This design was run with a modified .lib file in place of the original IHP SG13G2 PDK's. Gate delays, capacitances and power were changed (see the excerpt below), so these are not the results of the original IHP SG13G2. The PDK's .lef, .gds and wire RC files are unchanged.

**config.mk**
```make
export PLATFORM = ihp-sg13g2
export DESIGN_NAME = soldier_squad
export DESIGN_NICKNAME = d
export VERILOG_FILES = /design/src/rtl/soldier_squad.sv
export SDC_FILE = /design/constraint.sdc
export NUM_CORES = 2
export LEC_CHECK = 0
export BUFFER_PORTS_ARGS = -buffer_cell sg13g2_buf_2
export CAP_MARGIN = 30
export CORE_MARGIN = 18
export CORE_UTILIZATION = 55
export DETAILED_ROUTE_END_ITERATION = 10
export LIB_FILES = /design/modified/sg13g2_stdcell_typ_1p20V_25C.lib
export PLACE_DENSITY = 0.72
export SLEW_MARGIN = 5
export SYNTH_ARGS = -nofsm -noshare
export SYNTH_HDL_FRONTEND = slang
export SYNTH_SLANG_ARGS = --single-unit
export TNS_END_PERCENT = 1
```
**constraint.sdc**
```tcl
create_clock -name clk -period 9.46 [get_ports clk]
set_input_delay 0 -clock clk [delete_from_list [all_inputs] [get_ports clk]]
set_output_delay 0 -clock clk [all_outputs]
set_load 0.01 [all_outputs]
```
**src/rtl/soldier_squad.sv**
```systemverilog
// soldier_squad: ring-ordered soldier slot manager (push/pop/kill) with per-tick
// horizontal motion, either common clamped march (MODE 0) or per-soldier bounce (MODE 1).
module soldier_squad #(
    parameter int SLOTS     = 16,
    parameter int POS_W     = 10,
    parameter int STEP      = 1,
    parameter int SPAWN_POS = 120,
    parameter int MODE      = 0,
    localparam int IW = $clog2(SLOTS),
    localparam int CW = $clog2(SLOTS + 1)
) (
    input  logic                   clk,
    input  logic                   rst,
    input  logic                   tick,
    input  logic                   push,
    input  logic                   pop,
    input  logic                   kill_en,
    input  logic [IW-1:0]          kill_idx,
    input  logic                   dir,
    input  logic [POS_W-1:0]       left_bound,
    input  logic [POS_W-1:0]       right_bound,
    output logic [SLOTS-1:0]       valid,
    output logic [SLOTS*POS_W-1:0] pos,
    output logic [SLOTS-1:0]       heading,
    output logic [CW-1:0]          count,
    output logic                   full,
    output logic                   empty,
    output logic                   drop
);
    localparam logic [POS_W-1:0] SP = POS_W'(SPAWN_POS);
    localparam logic [POS_W-1:0] S  = POS_W'(STEP);

    logic [IW-1:0]          head, tail, head_n, tail_n, pop_idx;
    logic                   pop_hit, acc, run;
    logic [SLOTS-1:0]       free, valid_n, heading_n, hit;
    logic [SLOTS*POS_W-1:0] pos_n;
    logic [CW-1:0]          count_n, nfree;
    logic [POS_W-1:0]       moved [SLOTS];

    assign run = left_bound <= right_bound;

    // Reaching a bound counts as a hit so a bouncing soldier turns on arrival;
    // positions outside the bounds snap back in on the next move.
    genvar i;
    for (i = 0; i < SLOTS; i++) begin : g_move
        logic [POS_W-1:0] p;
        logic             go_r, hit_r, hit_l;
        assign p        = pos[i*POS_W +: POS_W];
        assign go_r     = (MODE != 0) ? heading[i] : dir;
        assign hit_r    = ({1'b0, p} + {1'b0, S}) >= {1'b0, right_bound};
        assign hit_l    = {1'b0, p} <= ({1'b0, left_bound} + {1'b0, S});
        assign hit[i]   = go_r ? hit_r : hit_l;
        assign moved[i] = go_r ? (hit_r ? right_bound : (p < left_bound ? left_bound : p + S))
                               : (hit_l ? left_bound : (p > right_bound ? right_bound : p - S));
    end

    always_comb begin
        pop_hit = 1'b0;
        pop_idx = head;
        for (int k = SLOTS - 1; k >= 0; k--) begin
            if (valid[head + IW'(k)]) begin
                pop_hit = pop;
                pop_idx = head + IW'(k);
            end
        end
        free = '0;
        if (pop_hit) free[pop_idx] = 1'b1;
        if (kill_en && valid[kill_idx]) free[kill_idx] = 1'b1;
        acc = push && !valid[tail];
        nfree = '0;
        for (int k = 0; k < SLOTS; k++) nfree = nfree + CW'(free[k]);
        valid_n = valid & ~free;
        if (acc) valid_n[tail] = 1'b1;
        pos_n = pos;
        heading_n = heading;
        for (int k = 0; k < SLOTS; k++) begin
            if (free[k] || (acc && tail == IW'(k))) begin
                pos_n[k*POS_W +: POS_W] = SP;
                heading_n[k] = free[k] ? 1'b0 : dir;
            end else if (tick && run && valid[k]) begin
                pos_n[k*POS_W +: POS_W] = moved[k];
                heading_n[k] = heading[k] ^ hit[k];
            end
            if (MODE == 0) heading_n[k] = valid_n[k] & dir;
        end
        tail_n  = tail + IW'(acc);
        head_n  = pop_hit ? pop_idx + IW'(1) : head;
        count_n = count + CW'(acc) - nfree;
    end

    always_ff @(posedge clk or negedge rst) begin
        if (!rst) begin
            valid   <= '0;
            pos     <= {SLOTS{SP}};
            heading <= '0;
            head    <= '0;
            tail    <= '0;
            count   <= '0;
            full    <= 1'b0;
            empty   <= 1'b1;
            drop    <= 1'b0;
        end else begin
            valid   <= valid_n;
            pos     <= pos_n;
            heading <= heading_n;
            head    <= head_n;
            tail    <= tail_n;
            count   <= count_n;
            full    <= valid_n[tail_n];
            empty   <= count_n == '0;
            drop    <= push && valid[tail];
        end
    end
endmodule

```
**ihp-sg13g2_excerpts/config.mk**
```make
# Excerpt of ihp-sg13g2/config.mk
# A value set with ?= is a default, which the design's own settings replace.
export DONT_USE_CELLS += \
sg13g2_lgcp_1 \
sg13g2_sighold \
sg13g2_slgcp_1 \
sg13g2_dfrbp_2
export MIN_ROUTING_LAYER    ?= Metal2
export MAX_ROUTING_LAYER    ?= Metal5
```
**ihp-sg13g2_excerpts/tech.lef**
```lef
# Excerpt of ihp-sg13g2/lef/sg13g2_tech.lef
LAYER Metal1
  TYPE ROUTING ;
  DIRECTION HORIZONTAL ;
  PITCH 0.42 ;
  WIDTH 0.16 ;
END Metal1
LAYER Metal2
  TYPE ROUTING ;
  DIRECTION VERTICAL ;
  PITCH 0.48 ;
  WIDTH 0.20 ;
END Metal2
LAYER Metal3
  TYPE ROUTING ;
  DIRECTION HORIZONTAL ;
  PITCH 0.42 ;
  WIDTH 0.20 ;
END Metal3
LAYER Metal4
  TYPE ROUTING ;
  DIRECTION VERTICAL ;
  PITCH 0.48 ;
  WIDTH 0.20 ;
END Metal4
LAYER Metal5
  TYPE ROUTING ;
  DIRECTION HORIZONTAL ;
  PITCH 0.42 ;
  WIDTH 0.20 ;
END Metal5
# Excerpt of ihp-sg13g2/lef/sg13g2_stdcell.lef
SITE CoreSite
  CLASS CORE ;
  SIZE 0.48 BY 3.78 ;
END CoreSite
```
**ihp-sg13g2_excerpts/setRC.tcl**
```tcl
# Excerpt of ihp-sg13g2/setRC.tcl
# Resistance in kohm and capacitance in pF, per um of wire. Final timing uses extracted values instead.
set_layer_rc -layer Metal2 -resistance 2.53519E-03 -capacitance 1.69121E-04
set_layer_rc -layer Metal3 -resistance 1.54329E-03 -capacitance 1.82832E-04
set_layer_rc -layer Metal4 -resistance 6.31424E-04 -capacitance 1.66454E-04
set_layer_rc -layer Metal5 -resistance 6.84051E-04 -capacitance 8.57431E-05
set_wire_rc -signal -resistance 2.07259E-03 -capacitance 1.73072E-04
set_wire_rc -clock -resistance 2.48603E-03 -capacitance 1.44812E-04
```
**ihp-sg13g2_excerpts/modified/cells.lib**
```liberty
/* modified .lib (not the original values) */
/* Excerpt of the modified library that the flow read. Cells: for some kinds of gate, the type with
   the most total area after synthesis. Some cells of the worst setup path after synthesis are
   included. Some of that path's arcs have their delay table, with only the index points near the
   path's slews and loads. Where several tables fit an arc's edges, the slowest sets its delay;
   tables that set no delay on this path are left out. The other tables are samples, cut to their
   first index points. Other cells, attributes and tables are omitted. */
/* /design/modified/sg13g2_stdcell_typ_1p20V_25C.lib (modified) */
library (sg13g2_stdcell_typ_1p20V_25C) {
  delay_model : table_lookup;
  capacitive_load_unit (1,pf);
  leakage_power_unit : "1pW";
  time_unit : "1ns";
  voltage_unit : "1V";
  nom_voltage : 1.2;
  power_lut_template (POWER_7x7ds1) {
    variable_1 : input_transition_time;
    variable_2 : total_output_net_capacitance;
  }
  lu_table_template (TIMING_DELAY_7x7ds1) {
    variable_1 : input_net_transition;
    variable_2 : total_output_net_capacitance;
  }
  power_lut_template (passive_POWER_7x1ds1) {
    variable_1 : input_transition_time;
  }
  cell (sg13g2_a21oi_1) {
    area : 9.072;
    cell_leakage_power : 80.1339;
    pin (Y) {
      direction : "output";
      function : "!((A1*A2)+B1)";
      max_capacitance : 0.3;
    }
    pin (A1) {
      direction : "input";
      capacitance : 0.0030742;
    }
    pin (A2) {
      direction : "input";
      capacitance : 0.00311048;
    }
    pin (B1) {
      direction : "input";
      capacitance : 0.00293586;
    }
  }
  cell (sg13g2_a221oi_1) {
    area : 14.5152;
    pin (Y) {
      direction : "output";
      function : "!((A1*A2)+(B1*B2)+C1)";
      max_capacitance : 0.3;
      timing () {
        related_pin : "B1";
        timing_sense : negative_unate;
        timing_type : combinational;
        when : "(A1 * !A2 * B2 * !C1)";
        cell_rise (TIMING_DELAY_7x7ds1) {
          index_1 ("0.0186, 0.0966, 0.174");
          index_2 ("0.001, 0.0234");
          values ( \
            "0.131701, 0.4088", \
            "0.168505, 0.449811", \
            "0.195389, 0.485645" \
          );
        }
      }
    }
    pin (A1) {
      direction : "input";
      capacitance : 0.00302588;
    }
    pin (A2) {
      direction : "input";
      capacitance : 0.00306252;
    }
    pin (B1) {
      direction : "input";
      capacitance : 0.00298302;
    }
    pin (B2) {
      direction : "input";
      capacitance : 0.003081;
    }
    pin (C1) {
      direction : "input";
      capacitance : 0.00291302;
    }
  }
  cell (sg13g2_and2_1) {
    area : 9.072;
    cell_leakage_power : 111.464;
    pin (X) {
      direction : "output";
      function : "(A*B)";
      max_capacitance : 0.3;
    }
    pin (A) {
      direction : "input";
      capacitance : 0.00266969;
    }
    pin (B) {
      direction : "input";
      capacitance : 0.00266293;
    }
  }
  cell (sg13g2_and3_1) {
    area : 12.7008;
    pin (X) {
      direction : "output";
      function : "(A*B*C)";
      max_capacitance : 0.3;
      timing () {
        related_pin : "A";
        timing_sense : positive_unate;
        timing_type : combinational;
        cell_rise (TIMING_DELAY_7x7ds1) {
          index_1 ("0.174, 0.3294");
          index_2 ("0.001, 0.0234");
          values ( \
            "0.260728, 0.400504", \
            "0.321217, 0.465161" \
          );
        }
      }
    }
    pin (A) {
      direction : "input";
      capacitance : 0.00266251;
    }
    pin (B) {
      direction : "input";
      capacitance : 0.00264013;
    }
    pin (C) {
      direction : "input";
      capacitance : 0.0026486;
    }
  }
  cell (sg13g2_buf_1) {
    area : 7.2576;
    cell_leakage_power : 60.6744;
    pin (X) {
      direction : "output";
      function : "A";
      max_capacitance : 0.3;
    }
    pin (A) {
      direction : "input";
      capacitance : 0.00203705;
    }
  }
  cell (sg13g2_buf_16) {
    area : 45.36;
    pin (X) {
      direction : "output";
      function : "A";
      max_capacitance : 4.8;
      timing () {
        related_pin : "A";
        timing_sense : positive_unate;
        timing_type : combinational;
        cell_rise (TIMING_DELAY_7x7ds1) {
          index_1 ("0.0186, 0.0966");
          index_2 ("0.001, 0.3744");
          values ( \
            "0.069962, 0.162428", \
            "0.117012, 0.21097" \
          );
        }
      }
    }
    pin (A) {
      direction : "input";
      capacitance : 0.0153449;
    }
  }
  cell (sg13g2_dfrbpq_1) {
    area : 48.9888;
    cell_leakage_power : 495.201;
    pin (Q) {
      direction : "output";
      function : "IQ";
      max_capacitance : 0.3;
      timing () {
        related_pin : "CLK";
        timing_sense : non_unate;
        timing_type : rising_edge;
        cell_rise (TIMING_DELAY_7x7ds1) {
          index_1 ("0.0186, 0.0966");
          index_2 ("0.001, 0.0234");
          values ( \
            "0.196953, 0.279161", \
            "0.244293, 0.327225" \
          );
        }
      }
    }
    pin (CLK) {
      direction : "input";
      capacitance : 0.00318513;
      internal_power () {
        rise_power (passive_POWER_7x1ds1) {
          index_1 ("0.0186, 0.0966, 0.174");
          values ( \
            "0.013698, 0.013219, 0.0132518" \
          );
        }
      }
    }
    pin (D) {
      direction : "input";
      capacitance : 0.00163256;
    }
    pin (RESET_B) {
      direction : "input";
      capacitance : 0.00584966;
    }
    ff (IQ,IQN) {
      clear : "RESET_B'";
      clocked_on : "CLK";
      next_state : "D";
    }
  }
  cell (sg13g2_inv_1) {
    area : 5.4432;
    cell_leakage_power : 38.432;
    pin (Y) {
      direction : "output";
      function : "!(A)";
      max_capacitance : 0.3;
      timing () {
        related_pin : "A";
        timing_sense : negative_unate;
        timing_type : combinational;
        cell_rise (TIMING_DELAY_7x7ds1) {
          index_1 ("0.0186, 0.0966, 0.174");
          index_2 ("0.001, 0.0234");
          values ( \
            "0.0287906, 0.118856", \
            "0.0557668, 0.178331", \
            "0.069243, 0.225442" \
          );
        }
      }
    }
    pin (A) {
      direction : "input";
      capacitance : 0.00223661;
    }
  }
  cell (sg13g2_mux2_1) {
    area : 18.144;
    cell_leakage_power : 165.047;
    pin (X) {
      direction : "output";
      function : "(!S*A0)+(S*A1)";
      max_capacitance : 0.3;
      internal_power () {
        related_pin : "S";
        rise_power (POWER_7x7ds1) {
          index_1 ("0.0186, 0.0966");
          index_2 ("0.001, 0.0234");
          values ( \
            "0.0123444, 0.012862", \
            "0.0122202, 0.0127116" \
          );
        }
      }
    }
    pin (A0) {
      direction : "input";
      capacitance : 0.00258591;
    }
    pin (A1) {
      direction : "input";
      capacitance : 0.00268269;
    }
    pin (S) {
      direction : "input";
      capacitance : 0.00469679;
    }
  }
  cell (sg13g2_mux4_1) {
    area : 38.1024;
    pin (X) {
      direction : "output";
      function : "(A0*(!S0*!S1))+(A1*(S0*!S1))+(A2*(!S0*S1))+(A3*(S0*S1))";
      max_capacitance : 0.3;
      timing () {
        related_pin : "S0";
        timing_sense : negative_unate;
        timing_type : combinational;
        when : "(A2 * !A3 * S1)";
        cell_fall (TIMING_DELAY_7x7ds1) {
          index_1 ("0.0186, 0.0966, 0.174");
          index_2 ("0.001, 0.0234");
          values ( \
            "0.301994, 0.427457", \
            "0.363363, 0.488608", \
            "0.402512, 0.52762" \
          );
        }
      }
    }
    pin (A0) {
      direction : "input";
      capacitance : 0.00258763;
    }
    pin (A1) {
      direction : "input";
      capacitance : 0.00256656;
    }
    pin (A2) {
      direction : "input";
      capacitance : 0.00258638;
    }
    pin (A3) {
      direction : "input";
      capacitance : 0.00264381;
    }
    pin (S0) {
      direction : "input";
      capacitance : 0.00767137;
    }
    pin (S1) {
      direction : "input";
      capacitance : 0.00466679;
    }
  }
  cell (sg13g2_nand2_1) {
    area : 7.2576;
    cell_leakage_power : 79.6207;
    pin (Y) {
      direction : "output";
      function : "!(A*B)";
      max_capacitance : 0.3;
    }
    pin (A) {
      direction : "input";
      capacitance : 0.00227988;
    }
    pin (B) {
      direction : "input";
      capacitance : 0.00235271;
    }
  }
  cell (sg13g2_nand2_2) {
    area : 10.8864;
    pin (Y) {
      direction : "output";
      function : "!(A*B)";
      max_capacitance : 0.6;
      timing () {
        related_pin : "B";
        timing_sense : negative_unate;
        timing_type : combinational;
        cell_fall (TIMING_DELAY_7x7ds1) {
          index_1 ("0.0186, 0.0966, 0.174");
          index_2 ("0.001, 0.0468, 0.078");
          values ( \
            "0.0436017, 0.173141, 0.25958", \
            "0.0745621, 0.221199, 0.308569", \
            "0.0919442, 0.262214, 0.353543" \
          );
        }
      }
    }
    pin (A) {
      direction : "input";
      capacitance : 0.00441738;
    }
    pin (B) {
      direction : "input";
      capacitance : 0.00451337;
    }
  }
  cell (sg13g2_nor2_1) {
    area : 7.2576;
    cell_leakage_power : 45.6079;
    pin (Y) {
      direction : "output";
      function : "!(A+B)";
      max_capacitance : 0.3;
    }
    pin (A) {
      direction : "input";
      capacitance : 0.00307109;
    }
    pin (B) {
      direction : "input";
      capacitance : 0.00294825;
    }
  }
  cell (sg13g2_nor4_2) {
    area : 21.7728;
    pin (Y) {
      direction : "output";
      function : "!(A+B+C+D)";
      max_capacitance : 0.6;
      timing () {
        related_pin : "A";
        timing_sense : negative_unate;
        timing_type : combinational;
        cell_rise (TIMING_DELAY_7x7ds1) {
          index_1 ("0.0186, 0.0966, 0.174");
          index_2 ("0.001, 0.0468, 0.078");
          values ( \
            "0.165694, 0.57531, 0.850036", \
            "0.203623, 0.614059, 0.889771", \
            "0.228438, 0.643164, 0.91919" \
          );
        }
      }
    }
    pin (A) {
      direction : "input";
      capacitance : 0.00581647;
    }
    pin (B) {
      direction : "input";
      capacitance : 0.00577433;
    }
    pin (C) {
      direction : "input";
      capacitance : 0.00572878;
    }
    pin (D) {
      direction : "input";
      capacitance : 0.00558931;
    }
  }
  cell (sg13g2_o21ai_1) {
    area : 9.072;
    cell_leakage_power : 125.374;
    pin (Y) {
      direction : "output";
      function : "!((A1+A2)*B1)";
      max_capacitance : 0.3;
      timing () {
        related_pin : "A1";
        timing_sense : negative_unate;
        timing_type : combinational;
        cell_rise (TIMING_DELAY_7x7ds1) {
          index_1 ("0.0186, 0.0966");
          index_2 ("0.001, 0.0234");
          values ( \
            "0.0848887, 0.284006", \
            "0.121092, 0.325161" \
          );
        }
      }
      internal_power () {
        related_pin : "B1";
        rise_power (POWER_7x7ds1) {
          index_1 ("0.0186, 0.0966");
          index_2 ("0.001, 0.0234");
          values ( \
            "0.00271004, 0.00353186", \
            "0.00246462, 0.00315416" \
          );
        }
      }
    }
    pin (A1) {
      direction : "input";
      capacitance : 0.00380985;
    }
    pin (A2) {
      direction : "input";
      capacitance : 0.00377488;
    }
    pin (B1) {
      direction : "input";
      capacitance : 0.00362688;
    }
  }
  cell (sg13g2_or2_1) {
    area : 9.072;
    cell_leakage_power : 79.2775;
    pin (X) {
      direction : "output";
      function : "(A+B)";
      max_capacitance : 0.3;
    }
    pin (A) {
      direction : "input";
      capacitance : 0.00278969;
    }
    pin (B) {
      direction : "input";
      capacitance : 0.00259575;
    }
  }
  cell (sg13g2_or3_1) {
    area : 12.7008;
    pin (X) {
      direction : "output";
      function : "(A+B+C)";
      max_capacitance : 0.3;
      timing () {
        related_pin : "C";
        timing_sense : positive_unate;
        timing_type : combinational;
        cell_fall (TIMING_DELAY_7x7ds1) {
          index_1 ("0.0966, 0.174");
          index_2 ("0.001, 0.0234");
          values ( \
            "0.161088, 0.247011", \
            "0.187376, 0.274789" \
          );
        }
      }
    }
    pin (A) {
      direction : "input";
      capacitance : 0.00293148;
    }
    pin (B) {
      direction : "input";
      capacitance : 0.00285622;
    }
    pin (C) {
      direction : "input";
      capacitance : 0.00271548;
    }
  }
  cell (sg13g2_xnor2_1) {
    area : 14.5152;
    cell_leakage_power : 136.337;
    pin (Y) {
      direction : "output";
      function : "!(A^B)";
      max_capacitance : 0.3;
    }
    pin (A) {
      direction : "input";
      capacitance : 0.00522826;
    }
    pin (B) {
      direction : "input";
      capacitance : 0.00473213;
    }
  }
  cell (sg13g2_xor2_1) {
    area : 14.5152;
    pin (X) {
      direction : "output";
      function : "(A^B)";
      max_capacitance : 0.3;
      timing () {
        related_pin : "A";
        timing_sense : positive_unate;
        timing_type : combinational;
        when : "!B";
        cell_rise (TIMING_DELAY_7x7ds1) {
          index_1 ("0.174, 0.3294");
          index_2 ("0.001, 0.0234, 0.039");
          values ( \
            "0.195074, 0.388516, 0.520642", \
            "0.248688, 0.441067, 0.572853" \
          );
        }
      }
    }
    pin (A) {
      direction : "input";
      capacitance : 0.0053431;
    }
    pin (B) {
      direction : "input";
      capacitance : 0.00477612;
    }
  }
}
```
Results with the modified .lib:
# Word-level counts from Yosys, hierarchy flattened
# Index checks and enable logic that the tools add are counted.
[word_totals] out_inout_bits=200 regBits=208 input_bits=31 elab_cells=495
[classes] addsub=83 eq_ne=15 bitwise_logic=20 n_lt_le_gt_ge=88 n_mux=191 reduce_logical=74
[ops] cell="2-to-1 mux 10 bit" n=112
[ops] cell="adder 10 x 1 -> 11 bit (second input constant)" n=17
[ops] cell="greater-or-equal comparator 11 x 10 -> 1 bit" n=16
[ops] cell="less-or-equal comparator 10 x 11 -> 1 bit" n=16
[ops] cell="adder 10 x 1 -> 10 bit (second input constant)" n=16
[ops] cell="> comparator 10 bit" n=16
[ops] cell="< comparator 10 bit" n=16
[ops] cell="subtractor 10 x 1 -> 10 bit (second input constant)" n=16
[ops] cell="< comparator 4 x 5 -> 1 bit (second input constant)" n=20
[ops] cell="binary-select mux 1 bit (select 4 bit)" n=19
[ops] cell="2-to-1 mux 4 bit" n=16
[ops] cell="adder 5 x 1 -> 5 bit" n=12
[ops] cell="2-to-1 mux 16 bit" n=3
[ops] cell="logical AND 1 bit" n=39
[ops] cell="2-to-1 mux 1 bit" n=38
[ops] cell="adder 4 bit (second input constant)" n=8
[ops] cell="== test 4 bit (second input constant)" n=8
[ops] cell="bitwise OR 16 bit" n=2
[ops] cell="nonzero test 2 bit" n=16
[ops] cell="adder 4 x 3 -> 4 bit (second input constant)" n=4
[ops] cell="bitwise AND 1 bit" n=16
[ops] cell="bitwise AND 16 bit" n=1
[ops] cell="== test 4 x 3 -> 1 bit (second input constant)" n=4
[ops] cell="logical OR 1 bit" n=16
[ops] cell="17 further kinds" n=24

# Logic depth before layout (Yosys ltp)
[logic_depth] ltp_word=43 depth_mapped=29 depth_no_buf=18

# Worst setup path before layout
# OpenSTA, ideal clock, no wires.
[synth_timing] path_type="flip-flop to flip-flop" startpoint="reg head[1]" endpoint="reg empty" path_buffers=7 path_slack_ns=4.555 arrival_ns=4.749 synth_period_minus_slack_ns=4.905 required_time_ns=9.304 setup_ns=0.156 stages_incl_launch_ff=25 cell_sequence="dfrbpq_1 -> buf_16 -> buf_16 -> nand2_2 -> xnor2_1 -> buf_1 -> mux4_1 -> buf_1 -> or2_1 -> buf_4 -> nor4_2 -> nand4_1 -> buf_4 -> nand2_1 -> buf_2 -> mux2_1 -> a221oi_1 -> xor2_1 -> xor2_1 -> xnor2_1 -> a221oi_1 -> xor2_1 -> and3_1 -> a221oi_1 -> or3_1"
[synth_via] elab_chain_cells=43 word_cells_on_any_way=104 classes_between="add/sub (31); order compare (2); mux (68); bitwise (1); reduce/logical (2)"
[synth_rtl] element="start, declared" line="33" text="logic [IW-1:0] head, tail, head_n, tail_n, pop_idx;"
[synth_rtl] element="start signal, assigned" line="106" text="head <= head_n;"
[synth_rtl] element="adder 4 bit" line="61, 63"
[synth_rtl] element="binary-select mux 1 bit (select 4 bit)" line="61" text="if (valid[head + IW'(k)]) begin"
[synth_rtl] element="2-to-1 mux 1 bit (implied by the code)" line="61"
[synth_rtl] element="2-to-1 mux 4 bit (16 in a row)" line="61"
[synth_rtl] element="< comparator 4 x 5 -> 1 bit (implied by the code) or greater-or-equal comparator 4 x 1 -> 1 bit (tied branches)" line="67" text="if (pop_hit) free[pop_idx] = 1'b1;"
[synth_rtl] element="logical AND 1 bit (implied by the code)" line="67"
[synth_rtl] element="2-to-1 mux 1 bit (implied by the code)" line="67"
[synth_rtl] element="demux 1 bit (select 4 bit)" line="67"
[synth_rtl] element="[... 3 more ...]"
[synth_rtl] element="adder 1 x 1 -> 2 bit" line="71" text="for (int k = 0; k < SLOTS; k++) nfree = nfree + CW'(free[k]);"
[synth_rtl] element="adder 2 x 1 -> 3 bit" line="71"
[synth_rtl] element="adder 3 x 1 -> 4 bit" line="71"
[synth_rtl] element="adder 4 x 1 -> 5 bit" line="71"
[synth_rtl] element="adder 5 x 1 -> 5 bit (10 in a row)" line="71"
[synth_rtl] element="adder 5 x 1 -> 5 bit (*)" line="71"
[synth_rtl] element="subtractor 5 bit (*)" line="88" text="count_n = count + CW'(acc) - nfree;"
[synth_rtl] element="zero test 5 bit (*)" line="110" text="empty <= count_n == '0;"
[synth_rtl] element="end signal, assigned" line="100" text="empty <= 1'b1;"
[synth_rtl] element="end signal, assigned" line="110"
[synth_rtl] element="end, declared" line="27" text="output logic empty,"
# Mark *: on every way between the ends. The rest lies on a longest branch, timed or not. The select of a mux whose other input is x is not followed.
# A chain may end at the register's enable or synchronous reset.

# Worst setup path after layout
# Ends and elaborated chain as after synthesis.

# Use of the excerpt's cells after synthesis
[synth_cell_usage] cell_type="dfrbpq_1" n=208 total_area_um2=10189.7
[synth_cell_usage] cell_type="mux2_1" n=371 total_area_um2=6731.4
[synth_cell_usage] cell_type="o21ai_1" n=707 total_area_um2=6413.9
[synth_cell_usage] cell_type="buf_1" n=772 total_area_um2=5602.9
[synth_cell_usage] cell_type="a21oi_1" n=613 total_area_um2=5561.1
[synth_cell_usage] cell_type="nand2_1" n=738 total_area_um2=5356.1
[synth_cell_usage] cell_type="nor2_1" n=578 total_area_um2=4194.9
[synth_cell_usage] cell_type="xnor2_1" n=235 total_area_um2=3411.1
[synth_cell_usage] cell_type="mux4_1" n=60 total_area_um2=2286.1
[synth_cell_usage] cell_type="a221oi_1" n=140 total_area_um2=2032.1
[synth_cell_usage] cell_type="inv_1" n=231 total_area_um2=1257.4
[synth_cell_usage] cell_type="and2_1" n=109 total_area_um2=988.8
[synth_cell_usage] cell_type="xor2_1" n=63 total_area_um2=914.5
[synth_cell_usage] cell_type="or2_1" n=48 total_area_um2=435.5
[synth_cell_usage] cell_type="and3_1" n=18 total_area_um2=228.6
[synth_cell_usage] cell_type="buf_16" n=4 total_area_um2=181.4
[synth_cell_usage] cell_type="or3_1" n=11 total_area_um2=139.7
[synth_cell_usage] cell_type="nor4_2" n=5 total_area_um2=108.9
[synth_cell_usage] cell_type="nand2_2" n=2 total_area_um2=21.8
[synth_cell_usage] cell_type="types not in the excerpt (19)" n=1041 total_area_um2=10801.3
[synth_cell_usage] cell_type="all cells" n=5954 total_area_um2=66857.2

# Cell delays on the worst setup path before layout
# OpenSTA, ideal clock, no wires.
[synth_path_start] path_type="flip-flop to flip-flop" launch_clock_arrival_ns=0.0000
[synth_arcs] cell_type="dfrbpq_1" arc="CLK->Q" edges="rise->rise" in_slew_ns=0.0000 fanout=1 output_load_pF=0.0156 cell_delay_ns=0.2391
[synth_arcs] cell_type="buf_16" arc="A->X" edges="rise->rise" in_slew_ns=0.0922 fanout=7 output_load_pF=0.0540 cell_delay_ns=0.1277
[synth_arcs] cell_type="buf_16" arc="A->X" edges="rise->rise" in_slew_ns=0.0381 fanout=10 output_load_pF=0.0882 cell_delay_ns=0.1034
[synth_arcs] cell_type="nand2_2" arc="B->Y" edges="rise->fall" in_slew_ns=0.0455 fanout=3 output_load_pF=0.0123 cell_delay_ns=0.0876
[synth_arcs] cell_type="xnor2_1" arc="B->Y" edges="fall->rise" in_slew_ns=0.0682 fanout=1 output_load_pF=0.0021 cell_delay_ns=0.1047
[synth_arcs] cell_type="buf_1" arc="A->X" edges="rise->rise" in_slew_ns=0.0816 fanout=4 output_load_pF=0.0302 cell_delay_ns=0.2021
[synth_arcs] cell_type="mux4_1" arc="S0->X" edges="rise->fall" in_slew_ns=0.1641 fanout=1 output_load_pF=0.0020 cell_delay_ns=0.4032
[synth_arcs] cell_type="buf_1" arc="A->X" edges="fall->fall" in_slew_ns=0.0575 fanout=5 output_load_pF=0.0155 cell_delay_ns=0.1316
[synth_arcs] cell_type="or2_1" arc="A->X" edges="fall->fall" in_slew_ns=0.0718 fanout=1 output_load_pF=0.0032 cell_delay_ns=0.1358
[synth_arcs] cell_type="buf_4" arc="A->X" edges="fall->fall" in_slew_ns=0.0331 fanout=4 output_load_pF=0.0142 cell_delay_ns=0.0982
[synth_arcs] cell_type="nor4_2" arc="A->Y" edges="fall->rise" in_slew_ns=0.0331 fanout=4 output_load_pF=0.0106 cell_delay_ns=0.2584
[synth_arcs] cell_type="nand4_1" arc="A->Y" edges="rise->fall" in_slew_ns=0.2283 fanout=1 output_load_pF=0.0032 cell_delay_ns=0.1712
[synth_arcs] cell_type="buf_4" arc="A->X" edges="fall->fall" in_slew_ns=0.1374 fanout=8 output_load_pF=0.0209 cell_delay_ns=0.1589
[synth_arcs] cell_type="nand2_1" arc="B->Y" edges="fall->rise" in_slew_ns=0.0439 fanout=1 output_load_pF=0.0024 cell_delay_ns=0.0509
[synth_arcs] cell_type="buf_2" arc="A->X" edges="rise->rise" in_slew_ns=0.0370 fanout=8 output_load_pF=0.0242 cell_delay_ns=0.1258
[synth_arcs] cell_type="mux2_1" arc="S->X" edges="rise->fall" in_slew_ns=0.0758 fanout=1 output_load_pF=0.0030 cell_delay_ns=0.2619
[synth_arcs] cell_type="a221oi_1" arc="B1->Y" edges="fall->rise" in_slew_ns=0.0574 fanout=1 output_load_pF=0.0048 cell_delay_ns=0.1980
[synth_arcs] cell_type="xor2_1" arc="B->X" edges="rise->rise" in_slew_ns=0.1804 fanout=2 output_load_pF=0.0107 cell_delay_ns=0.2704
[synth_arcs] cell_type="xor2_1" arc="A->X" edges="rise->rise" in_slew_ns=0.1748 fanout=3 output_load_pF=0.0126 cell_delay_ns=0.2960
[synth_arcs] cell_type="xnor2_1" arc="B->Y" edges="rise->fall" in_slew_ns=0.2067 fanout=2 output_load_pF=0.0082 cell_delay_ns=0.1878
[synth_arcs] cell_type="a221oi_1" arc="B1->Y" edges="fall->rise" in_slew_ns=0.1287 fanout=1 output_load_pF=0.0048 cell_delay_ns=0.2287
[synth_arcs] cell_type="xor2_1" arc="B->X" edges="rise->rise" in_slew_ns=0.1863 fanout=4 output_load_pF=0.0141 cell_delay_ns=0.3014
[synth_arcs] cell_type="and3_1" arc="A->X" edges="rise->rise" in_slew_ns=0.2381 fanout=2 output_load_pF=0.0057 cell_delay_ns=0.3155
[synth_arcs] cell_type="a221oi_1" arc="B1->Y" edges="rise->fall" in_slew_ns=0.0872 fanout=1 output_load_pF=0.0026 cell_delay_ns=0.1117
[synth_arcs] cell_type="or3_1" arc="C->X" edges="fall->fall" in_slew_ns=0.1430 fanout=1 output_load_pF=0.0016 cell_delay_ns=0.1793
[synth_capture] arrival_ns=4.7493 required_time_ns=9.3041 path_slack_ns=4.5548

Results with the modified .lib:
==> impl_metrics.tcl <==
set metrics [dict create \
    cp_data_required_time_ns 9.65 \
    root_buffer "buf_16" \
    grt_pass1_vias 40790 \
    routed-wl-metal3_um 96370 \
    syn_avg_cell_area_um2 11.23 \
    ant_nets 0 \
    drv_slew 0 \
    crit_arrival_ns 7.26 \
    nFillCells 7222 \
    start_util 0.5525 \
    yosysWarnings 1 \
    wl_metal4_um 24920 \
    cp_num_cells 19 \
    core-area_um2 121000 \
    start_kind "register" \
    wl_per_cell_um 34.48 \
    timing.max_cap.violations 0 \
    reg2reg_slack_ns 2.39 \
    r2r_start "head[1]" \
    viasPerCell 7.354 \
    finalCritPeriodShare 0.7472 \
    endpoint_kind "register" \
    synth-seq-cells 208 \
    cts_buffers 31 \
    crit_buf_inv 2 \
    max_freq_mhz 141.5 \
    clock_path_buffers 3 \
    synth_cell_types 38 \
    final_cell_mix "nand2_1 (738), buf_1 (716), o21ai_1 (707)" \
    n_antenna_cell 0 \
    syn_to_final_growth_pct 2.887 \
    path_cells "buf_1 > buf_1 > mux4_1 > mux2_1 > mux2_1 > or2_1 > nor4_2 > nand4_1 > nand2_1 > mux2_1 > a221oi_1 > xor2_1 > xor2_1 > xnor2_1 > a221oi_1 > xor2_1 > and3_1 > a221oi_1 > or3_1" \
    r2r-end "empty" \
    fin_tns_setup_ns 0 \
    ctsResizeCount 0 \
    min_path_type "in -> reg" \
    via_count 44620 \
    syn_nets 5985 \
    gp_congestion 0.5719 \
    final_common_cell "nand2_1" \
    cts_hold_buffers 2 \
    cts_tree "done" \
    cts_setup_buffers 0 \
    ys_seq_area_frac 0.1524 \
    tap_cells 0 \
    drv_fanout 0 \
    total_power_mw 12.10 \
    clk_pin_slew_ns 0.04 \
    path_class "reg -> reg" \
    period_minus_slack_ns 7.069 \
    grt_pass1_wl_um 306200 \
    crit_family "simple AND/OR/NAND/NOR gates" \
    hold_end "pos[57]" \
    skew_ns 0.02452 \
    numPortBuffers 230 \
    nets 6098 \
    r2r_cells 19 \
    vdd_drop_max_uv 6414 \
    worst-path-max-fanout 8 \
    firstDrtPassIters 5 \
    ys.flop_type "dfrbpq_1" \
    wl_metal2_um 84970 \
    htree_num_levels 2 \
    critPathMaxStageDelay_ns 0.62 \
    fp.dieH_um 384.7 \
    status "finished, final reports clean" \
    cts_sinks 208 \
    grt_max_degree 9 \
    synth_area_um2 66860 \
    drc 0 \
    routed_wl_um 209200 \
    drive_gt1_frac 0.04599 \
    syn_inst 5954 \
    rows 92 \
    ioPinCount 231 \
    power_density_nw_per_um2 175.9 \
    hold_viol_final 0 \
    relSlewSlack 0.4919 \
    cp_slowest_cell "nand4_1" \
    drt_iter0_drc 4257 \
    hold_depth 3 \
    worst_pin_slew_ns 1.274 \
    holdCritStartpoint "dir" \
    setup_viol 0 \
    antenna_found_initial 0 \
    die_x_um 384.7 \
    grt_use_total 0.1760 \
    rsz0062_at_grt "no" \
    die-area_um2 148000 \
    grt-ovfl-total 0 \
    dp_hpwl_um 167700 \
    clock_latency_ns 0.36 \
    p_leak_nw 2117 \
]
-- where the power goes --
part,internal [mW],switching [mW],total (mW)
combinational,4.25,4.36,8.61
clock,0.628,0.330,0.960
sequential,2.17,0.352,2.53
total,7.05,5.04,12.1
-- stage by stage --
step	hold WS, ns	instances	utilization	cell area (um^2)	setup slack (ns)
3_3_place_gp	0.2496	6032	0.5558	67260	2.841
5_1_grt	0.1087	6067	0.5684	68790	2.023
6_report	0.1483	6067	0.5684	68790	2.391
2_1_floorplan	0.1222	5954	-	66860	4.555
3_5_place_dp	0.2587	6032	0.5558	67260	2.627
4_1_cts	0.06751	6067	0.5684	68790	2.566
-- worst reg2reg max path, delay by kind of cell (launching register included) --
kind,cells,stage delay [ns]
DFF,1,0.39
xor gates and xnor gates,4,1.34
AOI/OAI and AO/OA,3,0.64
buffers and inverters,2,0.68
muxes,4,1.62
and+or+nand+nor,6,2.24
-- worst max path at each step --
stage | startpoint | to | slack (ns)
floorplan | head[1] | empty | 4.55
CTS | head[1] | empty | 2.57
global route | head[1] | empty | 2.02
finish | head[1] | empty | 2.39
detailed placement | head[1] | empty | 2.63
global placement | head[1] | empty | 2.84
-- synth_stat cells (48+ instances only) --
library cell	instances	area, um^2
buf_1	772	5603
nand2_1	738	5356
o21ai_1	707	6414
a21oi_1	613	5561
nor2_1	578	4195
mux2_1	371	6731
xnor2_1	235	3411
inv_1	231	1257
dfrbpq_1	208	10190
nor3_1	190	1724
nand3_1	179	1624
a21o_1	147	1867
a221oi_1	140	2032
a22oi_1	140	1519
and2_1	109	988.8
nand2b_1	100	907.2
nor2b_1	85	771.1
xor2_1	63	914.5
mux4_1	60	2286
buf_2	52	471.7
or2_1	48	435.5
-- sequential cells by signal, summed over array words and instances (netlist names) --
register / cells
count: 5
drop: 1
empty: 1
full: 1
head: 4
heading: 16
pos: 160
tail: 4
valid: 16
-- per-layer routing --
metal / up-vias / part of all wire / track usage
Metal3: 3162 / 0.46 / 0.2969
Metal2: 20550 / 0.41 / 0.3899
Metal1: 20700 / - / -
Metal5: - / 0.014 / 0.004354
Metal4: 208 / 0.12 / 0.02283
-- layout make-up --
class | count | area (um^2) | share of cell area
clock buffer | 33 | 1497 | 0.02176
inverter | 234 | 1279 | 0.01859
timing repair buffer | 948 | 7316 | 0.1063
multi-input combinational | 4644 | 48510 | 0.7052
sequential | 208 | 10190 | 0.1481
-- cells by family (layout without fill, tap and decap cells) --
kind of cell	count (synthesis)	in the layout	share of synthesized area
DFF	208	208	0.1524
muxes	431	431	0.1349
AOI/OAI and AO/OA	1749	1749	0.2606
xor gates and xnor gates	298	298	0.06470
buffers and inverters	1102	1215	0.1221
and+or+nand+nor	2166	2166	0.2654
(Power assumes the default switching activity.)
